**src/rtl/div_pkg.sv**
```systemverilog
// Shared types and constants for the sequential 16-bit divider.
package div_pkg;

  localparam int unsigned DIV_WIDTH = 16;
  localparam int unsigned DIV_STEPS = 16;

  localparam logic [15:0] SAT_POS = 16'h7FFF;
  localparam logic [15:0] SAT_NEG = 16'h8000;
  localparam logic [15:0] DZ_QUOT = 16'hFFFF;

  typedef enum logic [1:0] {
    IDLE = 2'd0,
    CALC = 2'd1,
    DONE = 2'd2
  } state_e;

  function automatic logic [15:0] mag16(input logic [15:0] v);
    return v[15] ? (~v + 16'd1) : v;
  endfunction

endpackage

```
**src/rtl/div_step.sv**
```systemverilog
// One restoring-division step: shift in a dividend bit, trial-subtract the divisor.
module div_step
  import div_pkg::*;
(
  input  logic [DIV_WIDTH-1:0] part_i,
  input  logic                 bit_i,
  input  logic [DIV_WIDTH-1:0] divisor_i,
  output logic [DIV_WIDTH-1:0] part_o,
  output logic                 q_o
);

  logic [DIV_WIDTH:0]   shifted;
  logic [DIV_WIDTH-1:0] diff;

  always_comb begin
    shifted = {part_i, bit_i};
    q_o     = (shifted >= {1'b0, divisor_i});
    // The true difference is below the divisor, so the low 16 bits are exact.
    diff    = shifted[DIV_WIDTH-1:0] - divisor_i;
    part_o  = q_o ? diff : shifted[DIV_WIDTH-1:0];
  end

endmodule

```
**src/rtl/seq_div_16bit.sv**
```systemverilog
// Multi-cycle 16-bit restoring divider with start/busy/done handshake.
// Define SEQ_DIV_SIGNED_EN for two's-complement operands with saturation.
module seq_div_16bit
  import div_pkg::*;
#(
  parameter int unsigned WIDTH = 16
) (
  input  logic             clk,
  input  logic             rst_n,
  input  logic             start,
  input  logic [WIDTH-1:0] dividend,
  input  logic [WIDTH-1:0] divisor,
  output logic             busy,
  output logic             done,
  output logic [WIDTH-1:0] quotient,
  output logic [WIDTH-1:0] remainder,
  output logic             dz,
  output logic             ovfl
);

  state_e      state_q, state_d;
  logic [3:0]  cnt_q, cnt_d;
  logic [15:0] dvd_q, dvd_d;
  logic [15:0] dsr_q, dsr_d;
  logic [15:0] part_q, part_d;
  logic [14:0] acc_q, acc_d;
  logic [15:0] orig_q, orig_d;
  logic        dzp_q, dzp_d;
  logic        busy_q, busy_d;
  logic        done_q, done_d;
  logic [15:0] quo_q, quo_d;
  logic [15:0] rem_q, rem_d;
  logic        dz_q, dz_d;

  logic [15:0] step_part;
  logic        step_q;
  logic [15:0] q_mag;

`ifdef SEQ_DIV_SIGNED_EN
  logic        sv_q, sv_d;
  logic        ovfl_q, ovfl_d;
  logic        q_neg;
`endif

  div_step u_step (
    .part_i    (part_q),
    .bit_i     (dvd_q[15]),
    .divisor_i (dsr_q),
    .part_o    (step_part),
    .q_o       (step_q)
  );

  always_comb begin
    state_d = state_q;
    cnt_d   = cnt_q;
    dvd_d   = dvd_q;
    dsr_d   = dsr_q;
    part_d  = part_q;
    acc_d   = acc_q;
    orig_d  = orig_q;
    dzp_d   = dzp_q;
    busy_d  = busy_q;
    done_d  = 1'b0;
    quo_d   = quo_q;
    rem_d   = rem_q;
    dz_d    = dz_q;
    q_mag   = {acc_q, step_q};
`ifdef SEQ_DIV_SIGNED_EN
    sv_d    = sv_q;
    ovfl_d  = ovfl_q;
    q_neg   = orig_q[15] ^ sv_q;
`endif

    unique case (state_q)
      IDLE, DONE: begin
        state_d = IDLE;
        if (start) begin
          state_d = CALC;
          orig_d  = dividend;
          part_d  = '0;
          acc_d   = '0;
          dzp_d   = (divisor == '0);
          // A zero divisor runs a single hidden step so done lands one cycle
          // after start, without raising busy.
          cnt_d   = (divisor == '0) ? 4'(DIV_STEPS - 1) : '0;
          busy_d  = (divisor != '0);
`ifdef SEQ_DIV_SIGNED_EN
          dvd_d   = mag16(dividend);
          dsr_d   = mag16(divisor);
          sv_d    = divisor[15];
`else
          dvd_d   = dividend;
          dsr_d   = divisor;
`endif
        end
      end

      CALC: begin
        part_d = step_part;
        dvd_d  = {dvd_q[14:0], 1'b0};
        acc_d  = {acc_q[13:0], step_q};
        cnt_d  = cnt_q + 4'd1;
        if (cnt_q == 4'(DIV_STEPS - 1)) begin
          state_d = DONE;
          busy_d  = 1'b0;
          done_d  = 1'b1;
`ifdef SEQ_DIV_SIGNED_EN
          ovfl_d = 1'b0;
          if (dzp_q) begin
            quo_d = orig_q[15] ? SAT_NEG : SAT_POS;
            rem_d = orig_q;
            dz_d  = 1'b1;
          end else if (!q_neg && q_mag[15]) begin
            quo_d  = SAT_POS;
            rem_d  = '0;
            dz_d   = 1'b0;
            ovfl_d = 1'b1;
          end else begin
            quo_d = q_neg ? (~q_mag + 16'd1) : q_mag;
            rem_d = orig_q[15] ? (~step_part + 16'd1) : step_part;
            dz_d  = 1'b0;
          end
`else
          if (dzp_q) begin
            quo_d = DZ_QUOT;
            rem_d = orig_q;
            dz_d  = 1'b1;
          end else begin
            quo_d = q_mag;
            rem_d = step_part;
            dz_d  = 1'b0;
          end
`endif
        end
      end

      default: state_d = IDLE;
    endcase
  end

  always_ff @(posedge clk or negedge rst_n) begin
    if (!rst_n) begin
      state_q <= IDLE;
      cnt_q   <= '0;
      dvd_q   <= '0;
      dsr_q   <= '0;
      part_q  <= '0;
      acc_q   <= '0;
      orig_q  <= '0;
      dzp_q   <= 1'b0;
      busy_q  <= 1'b0;
      done_q  <= 1'b0;
      quo_q   <= '0;
      rem_q   <= '0;
      dz_q    <= 1'b0;
`ifdef SEQ_DIV_SIGNED_EN
      sv_q    <= 1'b0;
      ovfl_q  <= 1'b0;
`endif
    end else begin
      state_q <= state_d;
      cnt_q   <= cnt_d;
      dvd_q   <= dvd_d;
      dsr_q   <= dsr_d;
      part_q  <= part_d;
      acc_q   <= acc_d;
      orig_q  <= orig_d;
      dzp_q   <= dzp_d;
      busy_q  <= busy_d;
      done_q  <= done_d;
      quo_q   <= quo_d;
      rem_q   <= rem_d;
      dz_q    <= dz_d;
`ifdef SEQ_DIV_SIGNED_EN
      sv_q    <= sv_d;
      ovfl_q  <= ovfl_d;
`endif
    end
  end

  assign busy      = busy_q;
  assign done      = done_q;
  assign quotient  = quo_q;
  assign remainder = rem_q;
  assign dz        = dz_q;
`ifdef SEQ_DIV_SIGNED_EN
  assign ovfl      = ovfl_q;
`else
  assign ovfl      = 1'b0;
`endif

endmodule

```
**config.mk**
```make
export PLATFORM = ihp-sg13g2
export DESIGN_NAME = seq_div_16bit
export DESIGN_NICKNAME = d
export VERILOG_FILES = /design/src/rtl/div_pkg.sv /design/src/rtl/div_step.sv /design/src/rtl/seq_div_16bit.sv
export SDC_FILE = /design/constraint.sdc
export NUM_CORES = 1
export LEC_CHECK = 0
export ABC_CLOCK_PERIOD_IN_PS = 2400
export BUFFER_PORTS_ARGS = -buffer_cell sg13g2_buf_1
export CORE_MARGIN = 17
export CORE_UTILIZATION = 54
export DETAILED_ROUTE_END_ITERATION = 10
export GPL_TIMING_DRIVEN = 0
export PLACE_DENSITY_LB_ADDON = 0.12
export SETUP_SLACK_MARGIN = 0.5
export SLEW_MARGIN = 10
export SYNTH_ARGS = -nofsm -noshare
export SYNTH_HDL_FRONTEND = slang
export SYNTH_HIERARCHICAL = 1
export SYNTH_SLANG_ARGS = --single-unit
```
**constraint.sdc**
```tcl
create_clock -name clk -period 2.4 [get_ports clk]
set_input_delay 0.12 -clock clk [delete_from_list [all_inputs] [get_ports clk]]
set_output_delay 0.12 -clock clk [all_outputs]
set_load 0.005 [all_outputs]
```
**ihp-sg13g2_excerpts/config.mk**
```make
# Excerpt of ihp-sg13g2/config.mk
# A value set with ?= is a default, which the design's own settings replace.
export DONT_USE_CELLS += \
sg13g2_lgcp_1 \
sg13g2_sighold \
sg13g2_slgcp_1 \
sg13g2_dfrbp_2
export CORE_MARGIN ?= 17.5
export PLACE_DENSITY ?= 0.65
export MIN_ROUTING_LAYER    ?= Metal2
export MAX_ROUTING_LAYER    ?= Metal5
```
**ihp-sg13g2_excerpts/tech.lef**
```lef
# Excerpt of ihp-sg13g2/lef/sg13g2_tech.lef
LAYER Metal1
  TYPE ROUTING ;
  DIRECTION HORIZONTAL ;
  PITCH 0.42 ;
  WIDTH 0.16 ;
END Metal1
LAYER Metal2
  TYPE ROUTING ;
  DIRECTION VERTICAL ;
  PITCH 0.48 ;
  WIDTH 0.20 ;
END Metal2
LAYER Metal3
  TYPE ROUTING ;
  DIRECTION HORIZONTAL ;
  PITCH 0.42 ;
  WIDTH 0.20 ;
END Metal3
LAYER Metal4
  TYPE ROUTING ;
  DIRECTION VERTICAL ;
  PITCH 0.48 ;
  WIDTH 0.20 ;
END Metal4
LAYER Metal5
  TYPE ROUTING ;
  DIRECTION HORIZONTAL ;
  PITCH 0.42 ;
  WIDTH 0.20 ;
END Metal5
# Excerpt of ihp-sg13g2/lef/sg13g2_stdcell.lef
SITE CoreSite
  CLASS CORE ;
  SIZE 0.48 BY 3.78 ;
END CoreSite
```
**ihp-sg13g2_excerpts/setRC.tcl**
```tcl
# Excerpt of ihp-sg13g2/setRC.tcl
# Resistance in kohm and capacitance in pF, per um of wire. Final timing uses extracted values instead.
set_layer_rc -layer Metal2 -resistance 2.53519E-03 -capacitance 1.69121E-04
set_layer_rc -layer Metal3 -resistance 1.54329E-03 -capacitance 1.82832E-04
set_layer_rc -layer Metal4 -resistance 6.31424E-04 -capacitance 1.66454E-04
set_layer_rc -layer Metal5 -resistance 6.84051E-04 -capacitance 8.57431E-05
set_wire_rc -signal -resistance 2.07259E-03 -capacitance 1.73072E-04
set_wire_rc -clock -resistance 2.48603E-03 -capacitance 1.44812E-04
```
**ihp-sg13g2_excerpts/cells.lib**
```liberty
/* Parts of the Liberty data used for synthesis and timing (excerpt, values as in the source).
   Cells: for some kinds of gate, the type with the most instances after synthesis of the first run.
   It also covers part of the worst setup path after layout of the first run. Some of that path's
   arcs have their delay table, with only the index points near the path's slews and loads. Of an
   arc's conditions, only those that set its delay on the path are kept. Everything else is left
   out. */
/* ihp-sg13g2/lib/sg13g2_stdcell_typ_1p20V_25C.lib */
library (sg13g2_stdcell_typ_1p20V_25C) {
  delay_model : table_lookup;
  capacitive_load_unit (1,pf);
  leakage_power_unit : "1pW";
  time_unit : "1ns";
  voltage_unit : "1V";
  nom_temperature : 25;
  nom_voltage : 1.2;
  operating_conditions (sg13g2_stdcell_typ_1p20V_25C) {
    process : 1;
    temperature : 25;
    voltage : 1.2;
  }
  lu_table_template (TIMING_DELAY_7x7ds1) {
    variable_1 : input_net_transition;
    variable_2 : total_output_net_capacitance;
  }
  cell (sg13g2_a22oi_1) {
    area : 10.8486;
    pin (Y) {
      direction : "output";
      function : "!((A1*A2)+(B1*B2))";
      timing () {
        related_pin : "B2";
        timing_sense : negative_unate;
        timing_type : combinational;
        when : "(A1 * !A2)";
        cell_rise (TIMING_DELAY_7x7ds1) {
          index_1 ("0.0186, 0.0966");
          index_2 ("0.001, 0.0234");
          values ( \
            "0.0488768, 0.181292", \
            "0.0767183, 0.216653" \
          );
        }
      }
    }
    pin (A1) {
      direction : "input";
      capacitance : 0.00310361;
    }
    pin (A2) {
      direction : "input";
      capacitance : 0.00309569;
    }
    pin (B1) {
      direction : "input";
      capacitance : 0.00303787;
    }
    pin (B2) {
      direction : "input";
      capacitance : 0.00301539;
    }
  }
  cell (sg13g2_buf_2) {
    area : 9.072;
    pin (X) {
      direction : "output";
      function : "A";
      timing () {
        related_pin : "A";
        timing_sense : positive_unate;
        timing_type : combinational;
        cell_rise (TIMING_DELAY_7x7ds1) {
          index_1 ("0.0186, 0.0966");
          index_2 ("0.001, 0.0468");
          values ( \
            "0.0560683, 0.126202", \
            "0.0935084, 0.164723" \
          );
        }
      }
    }
    pin (A) {
      direction : "input";
      capacitance : 0.00261926;
    }
  }
  cell (sg13g2_dfrbpq_1) {
    area : 48.9888;
    cell_leakage_power : 510.516;
    pin (Q) {
      direction : "output";
      function : "IQ";
    }
    pin (CLK) {
      direction : "input";
      capacitance : 0.00276968;
    }
    pin (D) {
      direction : "input";
      capacitance : 0.00141962;
    }
    pin (RESET_B) {
      direction : "input";
      capacitance : 0.00508666;
    }
    ff (IQ,IQN) {
      clear : "RESET_B'";
      clocked_on : "CLK";
      next_state : "D";
    }
  }
  cell (sg13g2_inv_1) {
    area : 5.4432;
    cell_leakage_power : 63.0032;
    pin (Y) {
      direction : "output";
      function : "!(A)";
    }
    pin (A) {
      direction : "input";
      capacitance : 0.00286745;
    }
  }
  cell (sg13g2_nand3_1) {
    area : 9.072;
    pin (Y) {
      direction : "output";
      function : "!(A*B*C)";
      timing () {
        related_pin : "B";
        timing_sense : negative_unate;
        timing_type : combinational;
        cell_fall (TIMING_DELAY_7x7ds1) {
          index_1 ("0.0186, 0.0966, 0.174");
          index_2 ("0.001, 0.0234");
          values ( \
            "0.0533148, 0.188643", \
            "0.0793009, 0.223065", \
            "0.0964369, 0.254611" \
          );
        }
      }
    }
    pin (A) {
      direction : "input";
      capacitance : 0.00287977;
    }
    pin (B) {
      direction : "input";
      capacitance : 0.00300949;
    }
    pin (C) {
      direction : "input";
      capacitance : 0.00297917;
    }
  }
  cell (sg13g2_nor2b_2) {
    area : 12.7008;
    pin (Y) {
      direction : "output";
      function : "!(A+!B_N)";
      timing () {
        related_pin : "B_N";
        timing_sense : positive_unate;
        timing_type : combinational;
        cell_fall (TIMING_DELAY_7x7ds1) {
          index_1 ("0.0186, 0.0966");
          index_2 ("0.001, 0.0468");
          values ( \
            "0.0700496, 0.129777", \
            "0.10684, 0.167617" \
          );
        }
      }
    }
    pin (A) {
      direction : "input";
      capacitance : 0.00567165;
    }
    pin (B_N) {
      direction : "input";
      capacitance : 0.00268047;
    }
  }
  cell (sg13g2_o21ai_1) {
    area : 9.072;
    cell_leakage_power : 126.64;
    pin (Y) {
      direction : "output";
      function : "!((A1+A2)*B1)";
      timing () {
        related_pin : "A2";
        timing_sense : negative_unate;
        timing_type : combinational;
        cell_rise (TIMING_DELAY_7x7ds1) {
          index_1 ("0.0186, 0.0966");
          index_2 ("0.001, 0.0234, 0.039");
          values ( \
            "0.0584838, 0.216364, 0.323736", \
            "0.0878974, 0.251992, 0.359716" \
          );
        }
      }
    }
    pin (A1) {
      direction : "input";
      capacitance : 0.00337155;
    }
    pin (A2) {
      direction : "input";
      capacitance : 0.0033406;
    }
    pin (B1) {
      direction : "input";
      capacitance : 0.00320963;
    }
  }
  cell (sg13g2_xnor2_1) {
    area : 14.5152;
    pin (Y) {
      direction : "output";
      function : "!(A^B)";
      timing () {
        related_pin : "B";
        timing_sense : non_unate;
        timing_type : combinational;
        cell_rise (TIMING_DELAY_7x7ds1) {
          index_1 ("0.0186, 0.0966");
          index_2 ("0.001, 0.0234, 0.039");
          values ( \
            "0.04714, 0.18021, 0.270233", \
            "0.0754391, 0.216223, 0.306536" \
          );
        }
      }
    }
    pin (A) {
      direction : "input";
      capacitance : 0.00562179;
    }
    pin (B) {
      direction : "input";
      capacitance : 0.00508831;
    }
  }
}
```
-- Cells and area after synthesis of the first run, for the excerpt's cell types
- cells by type (cell ; count ; area of all instances (µm²)):
    dfrbpq_1 ; 121 ; 5927.6
    o21ai_1 ; 69 ; 626.0
    inv_1 ; 61 ; 332.0
    a22oi_1 ; 51 ; 553.3
    xnor2_1 ; 27 ; 391.9
    buf_2 ; 15 ; 136.1
    nand3_1 ; 8 ; 72.6
    nor2b_2 ; 1 ; 12.7
    other types (26) ; 254 ; 2687.1
    total ; 607 ; 10739.3

-- Cell delays on the worst setup path of the routed design of the first run
With extracted wires. A load is pins plus wire; the timer also models wire resistance, so a delay can differ from the table's value at that load.
- path type: reg-to-reg
- launch clock arrival: 0.3640 ns
- arc by arc (cell ; arc ; edges ; wire delay to the input (ns) ; input transition (ns) ; fanout ; load capacitance (pF) ; arc delay (ns) ; output arrival (ns)):
    dfrbpq_2 ; CLK -> Q ; rise -> fall ; 0.0000 ; 0.0241 ; 4 ; 0.0157 ; 0.1893 ; 0.5533
    nor2b_2 ; B_N -> Y ; fall -> fall ; 0.0003 ; 0.0369 ; 2 ; 0.0101 ; 0.0906 ; 0.6441
    a221oi_1 ; A1 -> Y ; fall -> rise ; 0.0001 ; 0.0330 ; 2 ; 0.0074 ; 0.1692 ; 0.8135
    nand4_1 ; A -> Y ; rise -> fall ; 0.0001 ; 0.1570 ; 1 ; 0.0035 ; 0.1194 ; 0.9330
    buf_2 ; A -> X ; fall -> fall ; 0.0000 ; 0.0955 ; 2 ; 0.0133 ; 0.1136 ; 1.0466
    nand4_1 ; A -> Y ; fall -> rise ; 0.0004 ; 0.0346 ; 1 ; 0.0062 ; 0.0480 ; 1.0950
    buf_2 ; A -> X ; rise -> rise ; 0.0001 ; 0.0679 ; 3 ; 0.0157 ; 0.1024 ; 1.1974
    nand3_1 ; B -> Y ; rise -> fall ; 0.0002 ; 0.0437 ; 1 ; 0.0066 ; 0.0965 ; 1.2940
    a21o_1 ; A2 -> X ; fall -> fall ; 0.0001 ; 0.0878 ; 2 ; 0.0068 ; 0.1450 ; 1.4391
    a22oi_1 ; B2 -> Y ; fall -> rise ; 0.0000 ; 0.0375 ; 1 ; 0.0059 ; 0.0851 ; 1.5242
    buf_4 ; A -> X ; rise -> rise ; 0.0001 ; 0.0892 ; 2 ; 0.0323 ; 0.1343 ; 1.6586
    buf_8 ; A -> X ; rise -> rise ; 0.0002 ; 0.0493 ; 4 ; 0.0286 ; 0.0815 ; 1.7403
    buf_8 ; A -> X ; rise -> rise ; 0.0004 ; 0.0283 ; 2 ; 0.0178 ; 0.0670 ; 1.8077
    nand2b_1 ; B -> Y ; rise -> fall ; 0.0004 ; 0.0225 ; 1 ; 0.0090 ; 0.0730 ; 1.8811
    xnor2_1 ; B -> Y ; fall -> rise ; 0.0001 ; 0.0647 ; 2 ; 0.0172 ; 0.1633 ; 2.0446
    a21oi_1 ; A2 -> Y ; rise -> fall ; 0.0004 ; 0.1685 ; 1 ; 0.0054 ; 0.1129 ; 2.1579
    o21ai_1 ; A2 -> Y ; fall -> rise ; 0.0000 ; 0.0710 ; 1 ; 0.0033 ; 0.0946 ; 2.2525
- data arrival time: 2.2526 ns
- data required time: 2.6324 ns
- path slack: 0.3799 ns

==> out/metrics.yaml, run 1 <==
detailed_routing:
  wire_per_inst_um: 27.4
  finalWirelength_mm: 23.2
  wl_metal3_mm: 10.1
  metal2Wirelength_mm: 12.1
  wl_metal4_mm: 1.02
  postRouteAntennaNets: 0
  vias: 5272
  first_iter_violations: 281
  routed_via_density: 6.23
  firstDrtPassIters: 5
  drcViolationCount: 0
sta:
  tns_ns: 0
  rsz0062_at_grt: "yes"
  fin_crit_ns: 2.02
  fin_crit_sh_pct: 84.2
  tightest_slew_ns: 0.492
  slew_headroom_pct: 80.4
  drv_fanout: 1
  final_hold_viol_count: 0
  max_freq_ghz: 0.495
  setup_viol: 0
  finalClockSkew_ns: 0.00404
  report.final.slew_viol_count: 0
  fin_ws_ns: 0.380
die:
  io_pins: 71
  die_h_um: 175
  floorplan.initialDensity_pct: 56.1
  dieArea_sq_mm: 0.0306
  tap_cells: 0
  core_sq_mm: 0.0191
  rows: 36
  die_width_um: 175
cts:
  clock_sinks: 121
  cts_buffer_depth: 3
  clock_latency_ns: 0.36
  cts_max_level: 5
  clk_pin_slew_ns: 0.02
  cts_root_buf: "buf_8"
  cts_tree: "done"
  cts_made_buffers: 49
power_and_ir_drop:
  p_comb_share_pct: 34.8
  p_leak_uw: 0.431
  p_sw_share_pct: 28.4
  p_per_area_mw_per_mm2: 783
  p_sw_uw: 3130
  pwr-share-seq_pct: 40.0
  ir_drop_mv: 29.9
  pwr-share-clk_pct: 25.1
  p_int_uw: 7920
grt:
  antenna_found_initial: 0
  gr-total-overflow: 0
  grt_pass1_wl_mm: 36.1
  grt_usage_pct: 10.3
  grt_pass1_vias: 5427
  grt_max_degree: 17
worst_setup_path:
  critPathLaunchType: "flip-flop"
  r2r-end: "remainder[2]"
  crit_start: "dsr_q[1]"
  path_max_fanout: 4
  cp_cell_sequence: "nor2b_2 -> a221oi_1 -> nand4_1 -> buf_2 -> nand4_1 -> buf_2 -> nand3_1 -> a21o_1 -> a22oi_1 -> buf_4 -> buf_8 -> buf_8 -> nand2b_1 -> xnor2_1 -> a21oi_1 -> o21ai_1"
  max_stage_delay_ns: 0.19
  endpoint: "remainder[2]"
  rrSetupSlack_ns: 0.38
  cp_slowest_cell: "dfrbpq_2"
  critical_path_class: "reg -> reg"
  endpoint_kind: "flip-flop"
  cp_data_arrival_time_ns: 2.25
  crit_required_ns: 2.63
  r2r-start: "dsr_q[1]"
  reg2reg_depth: 16
place:
  dp.cells: 726
  dp_slack_ns: -0.0947
  hpwl_mm: 16.6
  postPlaceCellArea_sq_mm: 0.0116
  numPortBuffers: 69
  gp_congestion: 0.478
synthesis:
  yosys-top-cells-area: "dfrbpq_1 (55%), o21ai_1 (5.8%), mux2_1 (5.2%), a22oi_1 (5.2%), nand2_1 (4.0%)"
  postSynthCellCount: 607
  yosysTopAreaCell: "dfrbpq_1"
  yosysWarnings: 4
  synthesis.nets: 642
  synth_top_cell_area_share_pct: 55.2
  ys_ff_latch: 121
  yosysSeqAreaShare_pct: 55.2
  synth_cell_types: 34
  syn_avg_cell_area_sq_um: 17.7
  synthFlopType: "dfrbpq_1"
  yosys-top-cells-count: "dfrbpq_1 (121), o21ai_1 (69), inv_1 (61)"
  yosysMostFrequentCell: "dfrbpq_1"
  netlist_area_sq_mm: 0.0107
final_layout:
  fin_area_sq_mm: 0.0141
  final-instance-count-excl-fill: 846
  syn_to_final_growth_pct: 31.4
  diodes: 0
  final_core_utilization_pct: 73.8
  drive_gt1_share_pct: 13.7
  fin_nets: 876
status:
  violations: "max-fanout violations"
  status: "complete, but fails checks"
flow_run:
  max_cap_viol_count: 0
worst_hold_path:
  hold_path_class: "in -> reg"
worst min path at each step:
stage              start         to  slack (ns)  cells after the start
2_1_floorplan      rst_n   acc_q[0]        0.22                      0
3_3_place_gp   dvd_q[12]  dvd_q[12]        0.27                      2
3_5_place_dp   dvd_q[12]  dvd_q[12]        0.27                      2
4_1_cts            start       busy        0.19                      5
5_1_grt            start       busy        0.22                      5
6_report           start       busy        0.21                      5
registers in the layout (all words and copies together) (netlist names):
signal	count
part_q	16
state_q	2
dz	1
dzp_q	1
acc_q	15
busy	1
cnt_q	4
dvd_q	16
orig_q	16
dsr_q	16
done	1
remainder	16
quotient	16
logic make-up after synthesis:
family          after synthesis  synth area share [%]
compound gates              156                  14.3
xor+xnor                     28                  3.78
buf+inv                      97                  7.03
flops                       121                  55.2
mux                          32                  5.42
other cells                   1                0.0676
simple gates                172                  14.2
routing by layer:
| metal | up-vias | part of all wire (%) | GRT usage, % |
|---|---|---|---|
| Metal5 | - | 0 | 0 |
| Metal4 | 0 | 4.4 | 0.250 |
| Metal3 | 191 | 44 | 15.9 |
| Metal2 | 2442 | 52 | 26.3 |
| Metal1 | 2639 | - | - |
worst max-delay path: cells and delay by family (launching register included):
| kind | cells | cell delay, ns |
|---|---|---|
| AOI/OAI and AO/OA | 5 | 0.60 |
| xor gates and xnor gates | 1 | 0.16 |
| buffers and inverters | 5 | 0.49 |
| DFF | 1 | 0.19 |
| and+or+nand+nor | 5 | 0.43 |
repair_timing:
| action | 4_1_cts | 5_1_grt |
|---|---|---|
| gates resized for setup | 22 | 9 |
| endpoints found under the setup margin | 33 | 30 |
| cloned | 0 | 0 |
| pin swaps | 18 | 14 |
| hold buffers | 32 | 0 |
| endpoints found under the hold margin | 47 | 0 |
| setup buffers | 24 | 8 |
through the flow:
step	power [uW]	hold WS [ns]
2_1_floorplan	6600	0.217
3_3_place_gp	7310	0.273
3_5_place_dp	7470	0.275
4_1_cts	10700	0.194
5_1_grt	11600	0.220
6_report	11100	0.205
layout by cell type, fill, tap and decap left out, drive strengths merged:
cell type	instances
a21o	3
a21oi	29
a221oi	4
a22oi	51
and2	21
and3	5
and4	1
buf	235
dfrbpq	121
dlygate4sd3	32
inv	69
mux2	32
nand2	68
nand2b	12
nand3	8
nand3b	4
nand4	7
nor2	13
nor2b	17
nor3	6
nor4	6
o21ai	69
or2	4
tielo	1
xnor2	27
xor2	1
layout make-up:
type                    instances  area [sq um]
tie cells                       1          7.26
repair buffers                183          1750
multi-input cells             388          4120
clock buffers                  49          1500
flip-flops and latches        121          5940
plain buffers                  35           414
clock inverters                 7          38.1
fillers                       832          5020
inverters                      62           345
power by group through the flow:
stage	logic [uW]	clock network [uW]	registers, uW
finish	3850	2780	4420
global route	4180	2900	4500
CTS	3520	2790	4420
detailed placement	3040	0	4440
global placement	2880	0	4440
floorplan	2290	0	4310
No activity file was read; power rests on OpenSTA's default activity.
==> inputs of run 2 (changes only) <==
--- a/config.mk
+++ b/config.mk
@@ -5,10 +5,10 @@
 export SDC_FILE = /design/constraint.sdc
 export NUM_CORES = 1
 export LEC_CHECK = 0
-export ABC_CLOCK_PERIOD_IN_PS = 2400
+export ABC_CLOCK_PERIOD_IN_PS = 1850
 export BUFFER_PORTS_ARGS = -buffer_cell sg13g2_buf_1
 export CORE_MARGIN = 17
-export CORE_UTILIZATION = 54
+export CORE_UTILIZATION = 53
 export DETAILED_ROUTE_END_ITERATION = 10
 export GPL_TIMING_DRIVEN = 0
 export PLACE_DENSITY_LB_ADDON = 0.12
==> constraint.sdc (replaced) <==
create_clock -name clk -period 1.85 [get_ports clk]
set_input_delay 0.0925 -clock clk [delete_from_list [all_inputs] [get_ports clk]]
set_output_delay 0.0925 -clock clk [all_outputs]
set_load 0.005 [all_outputs]
==> run 2 against run 1 <==
Compared with the run above: the flow finishes with violations (max-fanout violations, negative setup slack); non-clock buffer count is the same; global-route usage is essentially flat; via count rose by 0.15%; clock-buffer cell count stayed put; clock power up 29%; worst setup slack worse by 0.58 ns; routed wire length grew 0.49%; sequential power up 30%; critical path depth rose by 1; largest cell class unchanged; largest power group unchanged; highest routed layer unchanged.
==> out/metrics.yaml, run 2 (synthesized netlist as in run 1, its figures left out) <==
sta:
  tightest_slew_ns: 0.270  # -0.222 ns
  fin_ws_ns: -0.201  # -0.581 ns
  rsz0062_at_grt: "yes"
  final_hold_viol_count: 0  # unchanged
  slew_headroom_pct: 89.2  # +8.8 points
  finalClockSkew_ns: 0.00658  # +0.00254 ns
  setup_viol: 30  # +30
  max_freq_ghz: 0.488  # -1.5%
  fin_crit_sh_pct: 111  # +27 points
  report.final.slew_viol_count: 0  # unchanged
  fin_crit_ns: 2.05  # +0.0310 ns
  drv_fanout: 1  # unchanged
detailed_routing:
  first_iter_violations: 279  # -0.71%
  wl_metal4_mm: 1.04  # +2.3%
  drcViolationCount: 0  # unchanged
  postRouteAntennaNets: 0  # unchanged
  firstDrtPassIters: 5  # unchanged
  metal2Wirelength_mm: 11.9  # -1.5%
  vias: 5280  # +0.15%
  wl_metal3_mm: 10.4  # +2.7%
  wire_per_inst_um: 27.5  # +0.49%
  finalWirelength_mm: 23.3  # +0.49%
  routed_via_density: 6.24  # +0.15%
worst_setup_path:
  crit_required_ns: 2.10  # -0.53 ns
  critPathLaunchType: "flip-flop"
  cp_cell_sequence: "nor2b_2 -> a221oi_1 -> nand4_1 -> buf_2 -> nand4_1 -> buf_2 -> nand3_1 -> a21o_1 -> a22oi_1 -> buf_8 -> buf_16 -> buf_16 -> nand2_2 -> xnor2_1 -> buf_1 -> a22oi_1 -> inv_1"
  r2r-start: "dsr_q[1]"
  endpoint: "part_q[6]"
  crit_start: "dsr_q[1]"
  path_max_fanout: 4  # unchanged
  endpoint_kind: "flip-flop"
  cp_data_arrival_time_ns: 2.30  # +0.05 ns
  crit_cells: 17  # +1
  cp_slowest_cell: "dfrbpq_2"
  r2r-end: "part_q[6]"
  rrSetupSlack_ns: -0.20  # -0.58 ns
  max_stage_delay_ns: 0.19  # about the same
  reg2reg_depth: 17  # +1
  cp_num_buf_inv: 7  # +2
  critical_path_class: "reg -> reg"
  critPathTopFamily: "buffers and inverters"
final_layout:
  layout_common_cells: "buf_1 (143), dfrbpq_1 (111), o21ai_1 (69)"
  final_common_cell: "buf_1"
  final_core_utilization_pct: 71.8  # -2.0 points
  syn_to_final_growth_pct: 32.8
  fin_area_sq_mm: 0.0143  # +1.0%
  fin_nets: 876  # unchanged
  diodes: 0  # unchanged
  drive_gt1_share_pct: 15.2  # +1.5 points
status:
  status: "complete, but fails checks"
  violations: "max-fanout violations, negative setup slack"
flow_run:
  max_cap_viol_count: 0  # unchanged
place:
  dp_slack_ns: -0.633  # -0.538 ns
  hpwl_mm: 16.6  # about the same
  numPortBuffers: 69  # unchanged
  gp_congestion: 0.480  # +0.31%
  postPlaceCellArea_sq_mm: 0.0116  # about the same
cts:
  clk_pin_slew_ns: 0.02  # about the same
  cts_tree: "done"
  cts_made_buffers: 49  # unchanged
  cts_root_buf: "buf_8"
  cts_max_level: 5  # unchanged
  clock_sinks: 121  # unchanged
  cts_buffer_depth: 3  # unchanged
  clock_latency_ns: 0.37  # about the same
die:
  core_sq_mm: 0.0199  # +3.8%
  floorplan.initialDensity_pct: 54.1  # -2.1 points
  tap_cells: 0  # unchanged
  rows: 37  # +2.8%
  dieArea_sq_mm: 0.0311  # +1.5%
  die_h_um: 176  # +0.76%
  die_width_um: 176  # +0.76%
  io_pins: 71  # unchanged
grt:
  grt_pass1_vias: 5485  # +1.1%
  gr-total-overflow: 0  # unchanged
  antenna_found_initial: 0  # unchanged
  grt_pass1_wl_mm: 36.4  # +0.64%
  grt_usage_pct: 10.3  # -0.043 points
  grt_max_degree: 17  # unchanged
power_and_ir_drop:
  ir_drop_mv: 48.9  # +64%
  p_per_area_mw_per_mm2: 1020  # +30%
  p_leak_uw: 0.479  # +11%
worst_hold_path:
  hold_path_class: "in -> reg"
## run 2: per-stage QoR
step / TNS (ns) / power [uW] / hold slack, ns / instances
detailed placement: -11.08 / 9670 / 0.277 / 725
finish: -3.39 / 14500 / 0.178 / 846
global route: -8.61 / 15300 / 0.182 / 846
CTS: -2.11 / 14100 / 0.167 / 834
global placement: -158.72 / 9480 / 0.273 / 676
floorplan: 0 / 8560 / 0.190 / 607
## run 2: worst min path at each step
stage / cells after the start / from / end
global route: 5 / start / busy
CTS: 5 / start / busy
finish: 5 / start / busy
global placement: 2 / dvd_q[12] / dvd_q[12]
floorplan: 0 / rst_n / acc_q[0]
detailed placement: 2 / remainder[9] / remainder[9]
## run 2: routing by layer
layer | GRT usage (%) | part of all wire (%)
Metal2 | 25.6 | 51
Metal3 | 16.4 | 44
Metal4 | 0.0870 | 4.5
Metal5 | 0 | 0
## run 2: final cells by class
type                            instances  area, sq um
Sequential cell                       121         5950
Fill cell                             868         5610
Multi-Input combinational cell        388         4120
Timing Repair Buffer                  183         1850
Clock buffer                           49         1500
Buffer                                 35          443
Inverter                               62          345
Clock inverter                          7         38.1
Tie cell                                1         7.26
## run 2: tightest hold or removal path, cell delays in order
cell and delay (ns):
buf_1 0.05, nor2b_1 0.07, buf_4 0.10, or2_1 0.11, and3_1 0.08
## run 2: what timing repair did
| item | 4_1_cts | 5_1_grt |
|---|---|---|
| endpoints found under the hold margin | 48 | 0 |
| setup buffers | 21 | 12 |
| setup endpoints to repair | 45 | 49 |
| gates resized for setup | 29 | 24 |
| pin swaps | 17 | 18 |
| hold buffers | 32 | 0 |
## run 2: report_power, final
part	internal [uW]	switching (uW)
Combinational	2760	2440
Sequential	5170	585
Clock	2570	1020
==> inputs of run 3 (changes only) <==
--- a/config.mk
+++ b/config.mk
@@ -13,6 +13,7 @@
 export GPL_TIMING_DRIVEN = 0
 export PLACE_DENSITY_LB_ADDON = 0.12
 export SETUP_SLACK_MARGIN = 0.5
+export SKIP_CTS_REPAIR_TIMING = 1
 export SLEW_MARGIN = 10
 export SYNTH_ARGS = -nofsm -noshare
 export SYNTH_HDL_FRONTEND = slang
==> run 3 against run 2 <==
Compared with the run above: the run still ends with max-fanout violations, negative setup slack unresolved; cell area shrank 1.6%; sequential cell count is the same; critical path type unchanged; register-to-register slack is essentially flat; clock-buffer cell count is the same; critical endpoint is now part_q[8].
==> out/metrics.yaml, run 3 (synthesized netlist as in run 1, its figures left out) <==
cts:
  cts_max_level: 5  # unchanged
  clock_latency_ns: 0.37  # about the same
  cts_root_buf: "buf_8"
  clk_pin_slew_ns: 0.02  # about the same
  cts_tree: "done"
  cts_made_buffers: 49  # unchanged
  clock_sinks: 121  # unchanged
  cts_buffer_depth: 3  # unchanged
final_layout:
  ff_latch_area_sq_mm: 0.00594  # -0.15%
  drive_gt1_share_pct: 13.8  # -1.5 points
  fin_nets: 871  # -0.57%
  final_core_utilization_pct: 70.6  # -1.2 points
  final_common_cell: "buf_1"
  diodes: 0  # unchanged
  fin_area_sq_mm: 0.0140  # -1.6%
  layout_common_cells: "buf_1 (143), dfrbpq_1 (116), o21ai_1 (69)"
  nFillCells: 898  # +3.5%
  syn_to_final_growth_pct: 30.6
  multi_input_comb_area_sq_mm: 0.00411  # -0.40%
detailed_routing:
  first_iter_violations: 303  # +8.6%
  vias: 5205  # -1.4%
  wire_per_inst_um: 27.1  # -1.7%
  firstDrtPassIters: 4  # -1
  finalWirelength_mm: 22.8  # -2.3%
  drcViolationCount: 0  # unchanged
  wl_metal3_mm: 10.2  # -1.4%
  postRouteAntennaNets: 0  # unchanged
  metal2Wirelength_mm: 12.0  # +0.45%
  wl_metal4_um: 560  # -46%
  routed_via_density: 6.19  # -0.83%
grt:
  grt_pass1_wl_mm: 34.4  # -5.6%
  antenna_found_initial: 0  # unchanged
  grt_usage_pct: 9.70  # -0.55 points
  gr-total-overflow: 0  # unchanged
  grt_pass1_vias: 5265  # -4.0%
  grt_max_degree: 17  # unchanged
place:
  postPlaceCellArea_sq_mm: 0.0116  # unchanged
  gp_congestion: 0.480  # unchanged
  numPortBuffers: 69  # unchanged
  hpwl_mm: 16.6  # unchanged
power_and_ir_drop:
  p_sw_uw: 3920  # -3.3%
  p_int_uw: 10100  # -4.0%
  pwr-share-seq_pct: 41.0  # +1.4 points
  p_sw_share_pct: 28.0  # +0.15 points
  ir_drop_mv: 42.0  # -14%
  p_per_area_mw_per_mm2: 998  # -2.2%
  pwr-share-clk_pct: 25.7  # +1.0 points
  p_leak_uw: 0.484  # +1.0%
  p_comb_share_pct: 33.3  # -2.4 points
  power_uw: 14000  # -3.8%
die:
  io_pins: 71  # unchanged
  core_sq_mm: 0.0199  # unchanged
  die_width_um: 176  # unchanged
  dieArea_sq_mm: 0.0311  # unchanged
  floorplan.initialDensity_pct: 54.1  # unchanged
  tap_cells: 0  # unchanged
  rows: 37  # unchanged
  die_h_um: 176  # unchanged
sta:
  rsz0062_at_grt: "yes"
  slew_headroom_pct: 81.7  # -7.5 points
  setup_viol: 28  # -6.7%
  final_hold_viol_count: 0  # unchanged
  report.final.slew_viol_count: 0  # unchanged
  fin_ws_ns: -0.194  # +0.00717 ns
  max_freq_ghz: 0.489  # +0.35%
  tightest_slew_ns: 0.459  # +0.189 ns
  fin_crit_ns: 2.04  # -0.00717 ns
  drv_fanout: 1  # unchanged
  finalClockSkew_ns: 0.00481  # -0.00176 ns
  fin_crit_sh_pct: 110  # -0.39 points
worst_setup_path:
  endpoint_kind: "flip-flop"
  critical_path_class: "reg -> reg"
  crit_required_ns: 2.10  # about the same
  cp_data_arrival_time_ns: 2.29  # about the same
  critPathLaunchType: "flip-flop"
  path_max_fanout: 5  # +1
  rrSetupSlack_ns: -0.19  # about the same
flow_run:
  max_cap_viol_count: 0  # unchanged
status:
  violations: "max-fanout violations, negative setup slack"
  status: "complete, but fails checks"
worst_hold_path:
  hold_path_class: "in -> reg"
-- run 3: through the flow --
stage | setup TNS (ns) | worst slack, ns | hold slack, ns | cells
5_1_grt | -8.41 | -0.335 | 0.183 | 841
6_report | -3.76 | -0.194 | 0.179 | 841
3_3_place_gp | -158.72 | -1.31 | 0.273 | 676
2_1_floorplan | 0 | 0.110 | 0.190 | 607
3_5_place_dp | -11.08 | -0.633 | 0.277 | 725
4_1_cts | -12.21 | -0.669 | -0.0889 | 781
-- run 3: cell type report --
type	instances	area share, %
Buffer	35	3.05
Clock buffer	49	10.7
Clock inverter	7	0.272
Inverter	62	2.46
Multi-Input combinational cell	388	29.3
Sequential cell	121	42.3
Tie cell	1	0.0517
Timing Repair Buffer	178	11.8
-- run 3: power by group through the flow --
| stage | clock [uW] | sequential [uW] | combinational (uW) |
|---|---|---|---|
| 3_3_place_gp | 0 | 5750 | 3730 |
| 5_1_grt | 3740 | 5850 | 5120 |
| 3_5_place_dp | 0 | 5760 | 3920 |
| 2_1_floorplan | 0 | 5590 | 2970 |
| 4_1_cts | 3600 | 5730 | 3970 |
| 6_report | 3590 | 5740 | 4660 |
-- run 3: final timing paths --
path                           endpoint  depth (start not counted)  startpoint
setup reg to reg              part_q[8]                         16    dsr_q[1]
min in group asynchronous     part_q[3]                          3       rst_n
hold / removal                     busy                          5       start
setup / recovery              part_q[8]                         16    dsr_q[1]
max in group asynchronous  quotient[15]                          5       rst_n
hold reg to reg                dvd_q[7]                          2    dvd_q[7]
-- run 3: critical path, cell delays in order, from the launching register on --
cell and delay, ns:
dfrbpq_2 0.19, nor2b_2 0.09, a221oi_1 0.18, nand4_1 0.15
buf_4 0.11, nand4_1 0.05, buf_2 0.10, nand3_1 0.08
a21o_1 0.15, a22oi_1 0.12, buf_8 0.11, buf_2 0.08
nand3b_1 0.10, xnor2_1 0.18, buf_1 0.11, a22oi_1 0.06
inv_1 0.04
-- run 3: metal layers --
metal / track usage (%) / share of wire (%) / up-vias
Metal1: - / - / 2635
Metal5: 0 / 0.16 / -
Metal4: 0.0580 / 2.5 / 5
Metal2: 23.2 / 52 / 2425
Metal3: 16.3 / 45 / 140
